==> config.mk <==
export PLATFORM = asap7
export DESIGN_NAME = lsu_xlen
export DESIGN_NICKNAME = d
export VERILOG_FILES = /design/src/rtl/lsu_pkg.sv /design/src/rtl/lsu_align.sv /design/src/rtl/lsu_xlen.sv
export SDC_FILE = /design/constraint.sdc
export NUM_CORES = 1
export LEC_CHECK = 0
export ABC_AREA = 1
export BUFFER_PORTS_ARGS = -buffer_cell BUFx2_ASAP7_75t_R
export CORE_MARGIN = 3
export CORE_UTILIZATION = 41
export CORNER = TC
export CTS_CLUSTER_SIZE = 12
export DETAILED_ROUTE_END_ITERATION = 6
export GPL_ROUTABILITY_DRIVEN = 0
export PLACE_DENSITY = 0.69
export SLEW_MARGIN = 20
export SYNTH_ARGS = -nofsm -noshare
export SYNTH_HDL_FRONTEND = slang
export SYNTH_SLANG_ARGS = --single-unit
==> constraint.sdc <==
# times in ps, capacitances in fF
create_clock -name clk -period 274 [get_ports clk]
set_input_delay 0 -clock clk [delete_from_list [all_inputs] [get_ports clk]]
set_output_delay 0 -clock clk [all_outputs]
set_load 2 [all_outputs]
==> src/rtl/lsu_pkg.sv <==
// Shared types and the byte-lane mask helper for the load/store unit.
// The lane mask spans two bus beats so a misaligned access shows up as upper-half bits.
package lsu_pkg;

    typedef enum logic [1:0] {
        SZ_B = 2'd0,
        SZ_H = 2'd1,
        SZ_W = 2'd2,
        SZ_D = 2'd3
    } size_e;

    typedef enum logic [1:0] {
        ST_IDLE  = 2'd0,
        ST_BEAT0 = 2'd1,
        ST_BEAT1 = 2'd2,
        ST_RESP  = 2'd3
    } state_e;

    localparam int MASK_W = 16;

    function automatic logic [MASK_W-1:0] byte_mask(input size_e size, input logic [2:0] off);
        logic [MASK_W-1:0] base;
        case (size)
            SZ_B:    base = 16'h0001;
            SZ_H:    base = 16'h0003;
            SZ_W:    base = 16'h000F;
            default: base = 16'h00FF;
        endcase
        return base << off;
    endfunction

endpackage

==> src/rtl/lsu_align.sv <==
// Combinational lane logic: store byte-enable/data shift and load extract with sign/zero extension.
// LSU_MISALIGN_EN adds the second-beat (upper half) datapath.
module lsu_align
    import lsu_pkg::*;
#(
    parameter  int XLEN  = 32,
    localparam int NB    = XLEN / 8,
    localparam int OFF_W = $clog2(NB)
) (
    input  logic [1:0]       st_size,
    input  logic [OFF_W-1:0] st_off,
    input  logic [XLEN-1:0]  st_wdata,
    output logic [NB-1:0]    st_be_lo,
    output logic [XLEN-1:0]  st_wdata_lo,
    output logic             st_split,
`ifdef LSU_MISALIGN_EN
    output logic [NB-1:0]    st_be_hi,
    output logic [XLEN-1:0]  st_wdata_hi,
    input  logic [XLEN-1:0]  ld_rdata_hi,
`endif
    input  logic [1:0]       ld_size,
    input  logic [OFF_W-1:0] ld_off,
    input  logic             ld_unsigned,
    input  logic [XLEN-1:0]  ld_rdata_lo,
    output logic [XLEN-1:0]  ld_data
);

    localparam int MW = 2 * NB;

    logic [MW-1:0]   mask;
    logic [XLEN-1:0] ld_window;
    logic [XLEN-1:0] keep;
    logic [XLEN-1:0] top_bit;
    logic [6:0]      ld_bits;
    logic            sign;
`ifdef LSU_MISALIGN_EN
    logic [2*XLEN-1:0] st_shift;
`endif

    // NOTE: every output gets a value on every path through always_comb, so no latch can be inferred.
    always_comb begin
        mask     = MW'(byte_mask(size_e'(st_size), 3'(st_off)));
        st_be_lo = mask[NB-1:0];
        st_split = |mask[MW-1:NB];
`ifdef LSU_MISALIGN_EN
        st_be_hi    = mask[MW-1:NB];
        st_shift    = {{XLEN{1'b0}}, st_wdata} << {st_off, 3'b000};
        st_wdata_lo = st_shift[XLEN-1:0];
        st_wdata_hi = st_shift[2*XLEN-1:XLEN];
        ld_window   = XLEN'({ld_rdata_hi, ld_rdata_lo} >> {ld_off, 3'b000});
`else
        st_wdata_lo = st_wdata << {st_off, 3'b000};
        ld_window   = ld_rdata_lo >> {ld_off, 3'b000};
`endif
        // keep covers the loaded bytes; its MSB marks the sign bit of the loaded value
        ld_bits = 7'd8 << ld_size;
        keep    = ~({XLEN{1'b1}} << ld_bits);
        top_bit = keep & ~(keep >> 1);
        sign    = ~ld_unsigned & (|(ld_window & top_bit));
        ld_data = (ld_window & keep) | ({XLEN{sign}} & ~keep);
    end

endmodule

==> src/rtl/lsu_xlen.sv <==
// Load/store unit between execute and the single-beat d_* bus; one access in flight.
// Defining LSU_MISALIGN_EN splits misaligned accesses into two beats instead of rejecting them.
module lsu_xlen
    import lsu_pkg::*;
#(
    parameter int XLEN   = 32,
    parameter int ADDR_W = 32
) (
    input  logic                clk,
    input  logic                rst,
    input  logic                req_valid,
    output logic                req_ready,
    input  logic                req_store,
    input  logic [1:0]          req_size,
    input  logic                req_unsigned,
    input  logic [ADDR_W-1:0]   req_addr,
    input  logic [XLEN-1:0]     req_wdata,
    input  logic [4:0]          req_rd,
    output logic                resp_valid,
    output logic [4:0]          resp_rd,
    output logic [XLEN-1:0]     resp_data,
    output logic                resp_err,
    output logic [ADDR_W-1:0]   d_addr,
    output logic                d_rd_req,
    output logic                d_wr_req,
    input  logic                d_rd_ready,
    input  logic                d_wr_ready,
    output logic [XLEN/8-1:0]   d_wr_be,
    output logic [XLEN-1:0]     d_wr_data,
    input  logic [XLEN-1:0]     d_rd_data
);

    localparam int NB    = XLEN / 8;
    localparam int OFF_W = $clog2(NB);

    state_e           state;
    logic             store_q;
    logic             unsigned_q;
    logic [1:0]       size_q;
    logic [OFF_W-1:0] off_q;

    logic             accept;
    logic             size_err;
    logic             req_err;
    logic             beat_done;
    logic [NB-1:0]    be_lo;
    logic [XLEN-1:0]  wdata_lo;
    logic             split;
    logic [XLEN-1:0]  ld_data;
    logic [XLEN-1:0]  ld_rdata_lo;

`ifdef LSU_MISALIGN_EN
    logic             split_q;
    logic [NB-1:0]    be_hi;
    logic [NB-1:0]    be_hi_q;
    logic [XLEN-1:0]  wdata_hi;
    logic [XLEN-1:0]  wdata_hi_q;
    logic [XLEN-1:0]  rdata_lo_q;

    assign req_err     = size_err;
    assign ld_rdata_lo = (state == ST_BEAT1) ? rdata_lo_q : d_rd_data;
`else
    assign req_err     = size_err | split;
    assign ld_rdata_lo = d_rd_data;
`endif

    assign req_ready = (state == ST_IDLE) && !rst;
    assign accept    = req_valid && req_ready;
    assign size_err  = (req_size == SZ_D) && (XLEN == 32);
    assign beat_done = (d_rd_req && d_rd_ready) || (d_wr_req && d_wr_ready);

    lsu_align #(.XLEN(XLEN)) u_align (
        .st_size     (req_size),
        .st_off      (req_addr[OFF_W-1:0]),
        .st_wdata    (req_wdata),
        .st_be_lo    (be_lo),
        .st_wdata_lo (wdata_lo),
        .st_split    (split),
`ifdef LSU_MISALIGN_EN
        .st_be_hi    (be_hi),
        .st_wdata_hi (wdata_hi),
        .ld_rdata_hi (d_rd_data),
`endif
        .ld_size     (size_q),
        .ld_off      (off_q),
        .ld_unsigned (unsigned_q),
        .ld_rdata_lo (ld_rdata_lo),
        .ld_data     (ld_data)
    );

    // NOTE: captured request fields are qualified by state, so they need no reset; only control and visible outputs are reset.
    always_ff @(posedge clk) begin
        if (rst) begin
            state      <= ST_IDLE;
            resp_valid <= 1'b0;
            resp_err   <= 1'b0;
            resp_data  <= '0;
            resp_rd    <= '0;
            d_addr     <= '0;
            d_rd_req   <= 1'b0;
            d_wr_req   <= 1'b0;
            d_wr_be    <= '0;
            d_wr_data  <= '0;
        end else begin
            case (state)
                ST_IDLE: begin
                    if (accept) begin
                        store_q    <= req_store;
                        unsigned_q <= req_unsigned;
                        size_q     <= req_size;
                        off_q      <= req_addr[OFF_W-1:0];
                        resp_rd    <= req_rd;
`ifdef LSU_MISALIGN_EN
                        split_q    <= split;
                        be_hi_q    <= be_hi;
                        wdata_hi_q <= req_store ? wdata_hi : '0;
`endif
                        if (req_err) begin
                            state      <= ST_RESP;
                            resp_valid <= 1'b1;
                            resp_err   <= 1'b1;
                        end else begin
                            state     <= ST_BEAT0;
                            d_addr    <= {req_addr[ADDR_W-1:OFF_W], {OFF_W{1'b0}}};
                            d_rd_req  <= !req_store;
                            d_wr_req  <= req_store;
                            d_wr_be   <= be_lo;
                            d_wr_data <= req_store ? wdata_lo : '0;
                        end
                    end
                end
                ST_BEAT0, ST_BEAT1: begin
                    if (beat_done) begin
`ifdef LSU_MISALIGN_EN
                        if (state == ST_BEAT0 && split_q) begin
                            state      <= ST_BEAT1;
                            d_addr     <= d_addr + ADDR_W'(NB);
                            d_wr_be    <= be_hi_q;
                            d_wr_data  <= wdata_hi_q;
                            rdata_lo_q <= d_rd_data;
                        end else
`endif
                        begin
                            state      <= ST_RESP;
                            d_rd_req   <= 1'b0;
                            d_wr_req   <= 1'b0;
                            d_wr_be    <= '0;
                            d_wr_data  <= '0;
                            resp_valid <= 1'b1;
                            resp_data  <= store_q ? '0 : ld_data;
                        end
                    end
                end
                ST_RESP: begin
                    state      <= ST_IDLE;
                    resp_valid <= 1'b0;
                    resp_err   <= 1'b0;
                    resp_data  <= '0;
                end
                default: state <= ST_IDLE;
            endcase
        end
    end

endmodule

# Word level (Yosys, flattened, before mapping)
# Cells that the tools add are included.
# word_totals
reg_bits	115
out_inout_bits	110
input_bits	110
wordCells	94
# classes
shifts	5
n_bitwise	13
eq_ne	10
muxes	29
n_reduce_logical	23
# op_table
op	n
2-to-1 mux 32 bit	6
bitwise AND 32 bit	4
one-hot mux 32 bit (2 select lines)	2
NOT 32 bit	2
NOT 31 -> 32 bit	1
OR 32 bit	1
OR reduction 32 bit	1
<< shifter 32 x 5 -> 32 bit	1
<< shifter 32 x 7 -> 32 bit (first input constant)	1
right shift 32 x 5 -> 32 bit	1
one-hot mux 8 bit (3 select lines)	1
2-to-1 mux 4 bit	3
AND reduction 3 bit	4
equality test 2 bit (second input constant)	4
2-to-1 mux 1 bit	8
!= test 2 bit (second input constant)	4
one-hot mux 4 bit (2 select lines)	1
<< shifter 8 x 2 -> 8 bit	1
<< shifter 4 x 2 -> 7 bit (first input constant)	1
2-to-1 mux 2 bit	3
one-hot mux 1 bit (2 select lines)	3
one-hot mux 2 bit (3 select lines)	1
AND reduction 2 bit	3
nonzero test 2 bit	3
other kinds (12)	20

# Logic depth before layout (Yosys ltp)
# Gate-level depths: netlist of run 1.
# depth
ltp_word	13
depth_mapped	11
ltp_nobuf	9

# Modules after synthesis
# From an unflattened synthesis of run 1, not the netlist that was laid out.
# unflattened
hier_cells	1008
area_unflattened_um2	116.596
# modules_own_cells
module	instances	seq_area_each_um2	area_per_inst_um2	cells_per_inst
lsu_xlen	1	33.534	92.510	753
lsu_align	1	0.000	24.086	255

# Worst setup path after synthesis of run 1
# Ideal clock, no wire load.
# synth_timing
path_kind	register -> register
start	register state[0]
end	register d_wr_data[21]
n_path_buf	2
t_arrival_ps	274.8
path_stages_with_launch	12
path_slack_ps	-22.3
required_ps	252.5
path_cell_list	DFFHQNx1 -> INVx1 -> NAND2x2 -> NAND2x2 -> INVx2 -> NAND2x1 -> OA21x2 -> AND3x1 -> BUFx6f -> BUFx12f -> NAND2x1 -> AOI21x1
# synth_via
elab_chain_len	5
word_cells_on_any_way	12
cone_classes	eq/ne: 5; mux: 1; reduce/logical: 6
# synth_rtl
element	line_no	rtl
from (decl)	lsu_xlen.sv:36	state_e state;
from (signal assigned)	lsu_xlen.sv:94	state <= ST_IDLE;
from (signal assigned)	lsu_xlen.sv:119	state <= ST_RESP;
from (signal assigned)	lsu_xlen.sv:123	state <= ST_BEAT0;
zero test 2 bit	lsu_xlen.sv:67, lsu_xlen.sv:105	
logical AND 1 bit	lsu_xlen.sv:67	assign req_ready = (state == ST_IDLE) && !rst;
logical AND 1 bit	lsu_xlen.sv:68	assign accept = req_valid && req_ready;
!= test 2 bit (no line)	n/a	
AND reduction 4 bit (no line)	n/a	
to (signal assigned)	lsu_xlen.sv:128	d_wr_data <= req_store ? wdata_lo : '0;
to (decl)	lsu_xlen.sv:29	output logic [XLEN-1:0] d_wr_data,
# Parallel ways exist; a longest one is shown, timed or not.
# A chain may end at the register's enable or synchronous reset.

# Final worst setup path of run 1
# layout_timing
start	register state[0]
end	register d_wr_data[8]
# Same word-level chain as after synthesis.

==> results of run 1 <==
-- critical path, stage by stage, from the launching register on --
cell	delay [ps]
DFFHQNx1	64
NAND2x2	31
NOR2x2	16
AND2x4	21
OA21x2	28
NAND2x2	19
BUFx6f	24
BUFx12f	18
BUFx12f	20
NAND2x1	10
AOI21x1	11
-- layout by cell type (no fill, tap or decap), types with 2 or more instances in the layout --
cell,netlist,routed
AND2x2,49,48
AND3x1,21,19
AND3x4,0,2
AND4x1,8,8
AO21x1,61,61
AO221x1,4,4
AO22x1,7,7
AOI211x1,2,2
AOI21x1,69,69
BUFx10,0,19
BUFx12f,1,7
BUFx2,50,477
BUFx24,0,2
BUFx3,8,50
BUFx4,1,2
BUFx4f,0,5
BUFx6f,2,22
DFFHQNx1,115,113
DFFHQNx2,0,2
INVx1,134,131
INVx2,5,6
INVx3,0,4
INVx5,0,4
NAND2x1,117,99
NAND2x2,6,24
NOR2x1,16,15
NOR2x2,1,2
OA211x2,34,34
OA21x2,35,35
OAI21x1,38,38
OR3x1,40,40
TIELOx1,1,2
-- sequential cells by signal, summed over array words and instances (netlist names) --
signal / count
size_q: 2
resp_err: 1
d_wr_be: 4
store_q: 1
d_addr: 30
resp_data: 32
d_rd_req: 1
unsigned_q: 1
off_q: 2
resp_valid: 1
d_wr_req: 1
resp_rd: 5
d_wr_data: 32
state: 2
-- through the flow --
step	setup TNS, ps	hold WS, ps	setup WS, ps	instances	cell area, um^2
2_1_floorplan	-548	8.20	-17.9	829	96.2
3_3_place_gp	-59.5	25.0	-4.60	1151	116
3_5_place_dp	-137	25.1	-9.13	1151	116
4_1_cts	-313	-5.31	-14.9	1436	142
5_1_grt	-936	0.277	-23.0	1468	146
6_report	-337	2.85	-13.8	1468	146
-- power by group through the flow --
stage,registers [uW],logic (uW),clock network [uW]
finish,756,1580,633
global route,761,1650,655
CTS,756,1510,639
detailed placement,773,1310,0
global placement,771,1310,0
floorplan,757,1000,0
-- logic make-up after synthesis --
group | share of synthesized area
and+or+nand+nor | 0.245
AOI/OAI and AO/OA | 0.287
buffers and inverters | 0.117
DFF | 0.351
other | 0.000458
-- worst paths after layout --
check             endpoint  slack [ps]           from  cells after the start
max           d_wr_data[8]         -14       state[0]                     10
min          resp_data[30]           3  d_rd_data[30]                      7
max reg2reg   d_wr_data[8]         -14       state[0]                     10
min reg2reg     resp_valid          65     resp_valid                      3
-- per-layer routing --
| metal | vias to the layer above | track usage | routed length (um) |
|---|---|---|---|
| M1 | 3706 | - | - |
| M2 | 4856 | 0.174 | 1140 |
| M3 | 700 | 0.148 | 1410 |
| M4 | 152 | 0.0449 | 475 |
| M5 | 0 | 0.0469 | 273 |
| M6 | 0 | 0 | 0 |
| M7 | - | 0 | 0 |
-- cell type report --
| cell class | instances | area (um^2) | area share |
|---|---|---|---|
| clock buffer | 25 | 5.16 | 0.0355 |
| clock inverter | 7 | 0.642 | 0.00441 |
| multi-input combinational | 511 | 52.1 | 0.358 |
| sequential | 115 | 33.6 | 0.231 |
| tie | 2 | 0.0875 | 0.000601 |
| timing repair buffer | 559 | 44.6 | 0.306 |
| tap | 110 | 3.21 | 0.0220 |
| inverter | 139 | 6.25 | 0.0430 |
-- what timing repair did --
| action | 4_1_cts | 5_1_grt |
|---|---|---|
| resized for setup | 39 | 22 |
| endpoints found under the setup margin | 91 | 99 |
| endpoints found under the hold margin | 114 | 18 |
| hold buffers | 240 | 18 |
| setup buffers | 10 | 8 |
| pin swaps | 11 | 12 |
| gates cloned | 4 | 6 |
==> out/results.tsv, run 1 <==
metric	value	unit
postSynth.asyncResetShare	0	
rows	55	
setup_viol	47	
grt_pass1_vias	8682	
swShare	0.369	
netlist_top_cells_area	DFFHQNx1 35%, NAND2x1 11%, AOI21x1 8.4%	
drive_gt1_frac	0.551	
yosysUniqueCellTypes	28	
p_leak	0.144	uW
rsz0062_at_grt	yes	
dr.pass1.iters	4	
yosysTopAreaCell	DFFHQNx1	
cp.required	337	ps
synth_common_cells	134 x INVx1, 117 x NAND2x1, 115 x DFFHQNx1	
max_freq	3470	MHz
dp_hpwl	2250	um
wl_per_cell	2.25	um
syn_area_per_cell	0.115	um^2
p_seq_frac	0.255	
grt_pass1_wl	4800	um
netlist_instances	828	
seq_area_frac_synth	0.351	
dominantRegCellSynth	DFFHQNx1	
total_power	2970	uW
area_growth	52.6	%
cp.arrival	351	ps
routed_wl	3310	um
synth_warnings	1	
fin_skew	4.82	ps
power.switching	1100	uW
drc	0	
nFillCells	1096	
final_util	0.644	
outcome	finished, violations left	
insertion_delay	82	ps
finalCritPeriodShare	1.05	
min_period	288	ps
maxCapViolations	0	
max-slew-margin-rel	0.453	
max-clock-path-buffers	2	
root_buffer	BUFx4	
violations	negative setup slack	
yosysMostFrequentCell	INVx1	
yosysTopAreaCellShare	0.351	
diodes	0	
place.port_buffers	217	
synth_seq_cells	115	
hold_viol_final	0	
num_vias	9414	
die_x	21.3	um
avgViaCountPerCell	6.41	
combPwrFrac	0.532	
core-area	226	um^2
htreeDepth	4	
cts_tree	built	
die_h	21.3	um
grt.total_usage	0.0835	
cp-end-kind	flop	
cp_max_fo	6	
drv_slew	0	
clkPwrFrac	0.213	
ios	220	
start_kind	flop	
power_per_cell_area	20400	mW/mm^2
intPower	1870	uW
clk_pin_slew	15	ps
ir_drop	8.26	mV
start_util	0.422	
ant_nets	0	
cts-buffers-inserted	17	
netlist_area	95.4	um^2
nets	1455	
grt_max_degree	65	
die-area	452	um^2
hold_path.class	in2reg	
gr-total-overflow	0	
drtIter0Drc	206	
worst_slew_pin_slew	175	ps
cts_sinks	115	
fin_ws	-13.8	ps
critical_path_class	reg2reg	
Power figures use the tool's default switching activity.
==> run 2, diff against run 1 <==
--- a/config.mk
+++ b/config.mk
@@ -5,7 +5,7 @@
 export SDC_FILE = /design/constraint.sdc
 export NUM_CORES = 1
 export LEC_CHECK = 0
-export ABC_AREA = 1
+export ABC_AREA = 0
 export BUFFER_PORTS_ARGS = -buffer_cell BUFx2_ASAP7_75t_R
 export CORE_MARGIN = 3
 export CORE_UTILIZATION = 41
==> out/results.tsv, run 2 <==
metric	value	unit	change
cp.arrival	354	ps	+4 ps
placed_area	109	um^2	-5.8%
drc	0		unchanged
layout_commonest_cell	BUFx2		
netlist_instances	753		-9.1%
outcome	finished, violations left		
start_kind	flop		
finalCritPeriodShare	1.05		-0.00127
setup_viol	82		+74%
drtIter0Drc	250		+21%
synth-simple-area-share	0.151		-0.0941
synth_seq_cells	115		unchanged
final_area	141	um^2	-3.0%
reg_top3	d_wr_data: 32 flops, resp_data: 32 flops, d_addr: 30 flops		
hold_path.class	in2reg		
maxCapViolations	0		unchanged
routed_wl	3440	um	+4.1%
synth-xor-area-share	0.00369		+0.00369
ant_nets	0		unchanged
area_growth	55.5	%	
cp.required	341	ps	+4 ps
holdCritStartpoint	req_addr[1]		
final_util	0.652		+0.00868
ios	220		unchanged
start_util	0.420		-0.00232
synth_common_cells	142 x INVx1, 115 x DFFHQNx1, 104 x AO21x1		
power_per_cell_area	20600	mW/mm^2	+1.1%
core-area	217	um^2	-4.3%
cp_max_fo	7		+1
die_x	20.9	um	-1.7%
top_usage_layer	M3		
cp-end-kind	flop		
cts_tree	built		
fin_ws	-13.5	ps	+0.349 ps
rsz0062_at_grt	yes		
cts_sinks	115		unchanged
grt.total_usage	0.0841		+0.000542
reg2reg_to	d_wr_data[31]		
syn_area_per_cell	0.121	um^2	+4.7%
final.setup.tns	-425	ps	-87.9 ps
dr.pass1.iters	4		unchanged
die-area	436	um^2	-3.5%
seq_area_frac_synth	0.369		+0.0176
netlist_area	90.9	um^2	-4.8%
yosysTopAreaCell	DFFHQNx1		
num_vias	9653		+2.5%
crit-reg2reg-launch	state[0]		
synth_comb_area_leader	compound AO/OA/AOI/OAI gates		
grt_pass1_vias	8369		-3.6%
min_period	287	ps	-0.349 ps
drv_slew	0		unchanged
rows	54		-1.8%
yosysUniqueCellTypes	35		+25%
r2r_cells	7		-3
grtUsagem2	0.151		-0.0230
die_h	20.9	um	-1.7%
worst_slew_pin_slew	124	ps	-51.5 ps
ir_drop	7.08	mV	-14%
avgViaCountPerCell	6.80		+6.1%
gr-total-overflow	0		unchanged
yosysMostFrequentCell	INVx1		
whs_endpoint	d_wr_be[0]		
r2r_slack	-13	ps	about the same
postSynth.asyncResetShare	0		unchanged
clk_pin_slew	15	ps	about the same
diodes	0		unchanged
netlist_top_cells_area	DFFHQNx1 37%, AO21x1 10%, OA211x2 7.3%		
yosysTopAreaCellShare	0.369		+0.0176
grt_pass1_wl	4570	um	-4.7%
violations	negative setup slack		
grt_max_degree	46		-29%
insertion_delay	85	ps	+2 ps
cts-buffers-inserted	17		unchanged
pre_cts_ws	-19.0	ps	-9.90 ps
synth_fa_ha_area_frac	0		unchanged
use_m4	0.0551		+0.0102
synth_compound_area_frac	0.352		+0.0656
fin_skew	6.36	ps	+1.53 ps
whs	1.02	ps	-1.83 ps
htreeDepth	4		unchanged
hold_viol_final	0		unchanged
max_freq	3480	MHz	+0.12%
max-slew-margin-rel	0.614		+0.161
wl_per_cell	2.43	um	+7.7%
min_path_cells	6		-1
synth_warnings	1		unchanged
critical_path_class	reg2reg		
nets	1408		-3.2%
root_buffer	BUFx4		
p_leak	0.139	uW	-3.6%
max-clock-path-buffers	2		unchanged
dp_hpwl	2200	um	-2.1%
mostFrequentLayoutCells	528 x BUFx2, 142 x INVx1, 114 x DFFHQNx1		
place.port_buffers	217		unchanged
dominantRegCellSynth	DFFHQNx1		
grt_use_m3	0.157		+0.00993
drive_gt1_frac	0.599		+0.0480
run 2: cell types whose count changed after synthesis, sizes merged, moves of 8 or more:
cell,change
AOI22,+15
OAI21,-33
AOI211,+14
AND4,+15
AO22,+8
AOI21,-61
AO32,+12
NAND2,-102
AO21,+43
OAI22,+8
AND2,+14
OR3,-33
OA211,+23
AND3,-9
run 2: cell type report:
| cell class | instances | area [um^2] |
|---|---|---|
| fillers | 1008 | 75.2 |
| repair buffers | 584 | 45.4 |
| flip-flops and latches | 115 | 33.5 |
| clock inverters | 3 | 0.219 |
| inverters | 144 | 6.33 |
| clock buffers | 29 | 5.86 |
| multi-input cells | 434 | 46.7 |
| tie cells | 2 | 0.0875 |
| well taps | 108 | 3.15 |
run 2: logic make-up after synthesis:
family,Yosys count
other,1
AOI/OAI and AO/OA,283
DFF,115
buffers and inverters,205
xor gates and xnor gates,2
and+or+nand+nor,147
run 2: through the flow:
step / cells / total power, uW
after floorplan: 754 / 1730
after global placement: 1056 / 1990
after detailed placement: 1056 / 1990
after CTS: 1315 / 2770
after global routing: 1419 / 3000
final: 1419 / 2910
run 2: worst max-delay path by stage:
stage | startpoint | end | slack (ps) | cells after the start
final | state[0] | d_wr_data[31] | -13 | 7
after global routing | state[0] | d_wr_data[24] | -20 | 7
after CTS | state[0] | d_wr_data[27] | -10 | 7
after detailed placement | state[0] | d_wr_data[27] | -19 | 7
after global placement | state[0] | d_wr_data[30] | -16 | 7
after floorplan | state[0] | d_wr_data[24] | -6 | 8
run 2: layer usage:
layer / up-vias / wire, um
M1: 3664 / -
M2: 4963 / 1010
M3: 819 / 1620
M4: 205 / 501
M5: 2 / 303
M6: 0 / 0
M7: - / 0
run 2: critical path, stage by stage (launching register included):
cell      delay [ps]
DFFHQNx2          67
XNOR2x1           28
AO221x1           40
BUFx6f            24
AO32x1            30
AO221x1           37
BUFx3             29
OAI22x1           13
run 2: timing repair:
item,CTS,global route
hold endpoints to repair,115,82
cloned,2,10
setup buffers,4,7
setup endpoints to repair,55,81
hold buffers,221,87
resized for setup,6,32
pin swaps,8,13
run 2: power by group:
| group | internal (uW) | switching (uW) |
|---|---|---|
| registers | 672 | 52.2 |
| logic | 772 | 750 |
| clock network | 444 | 222 |
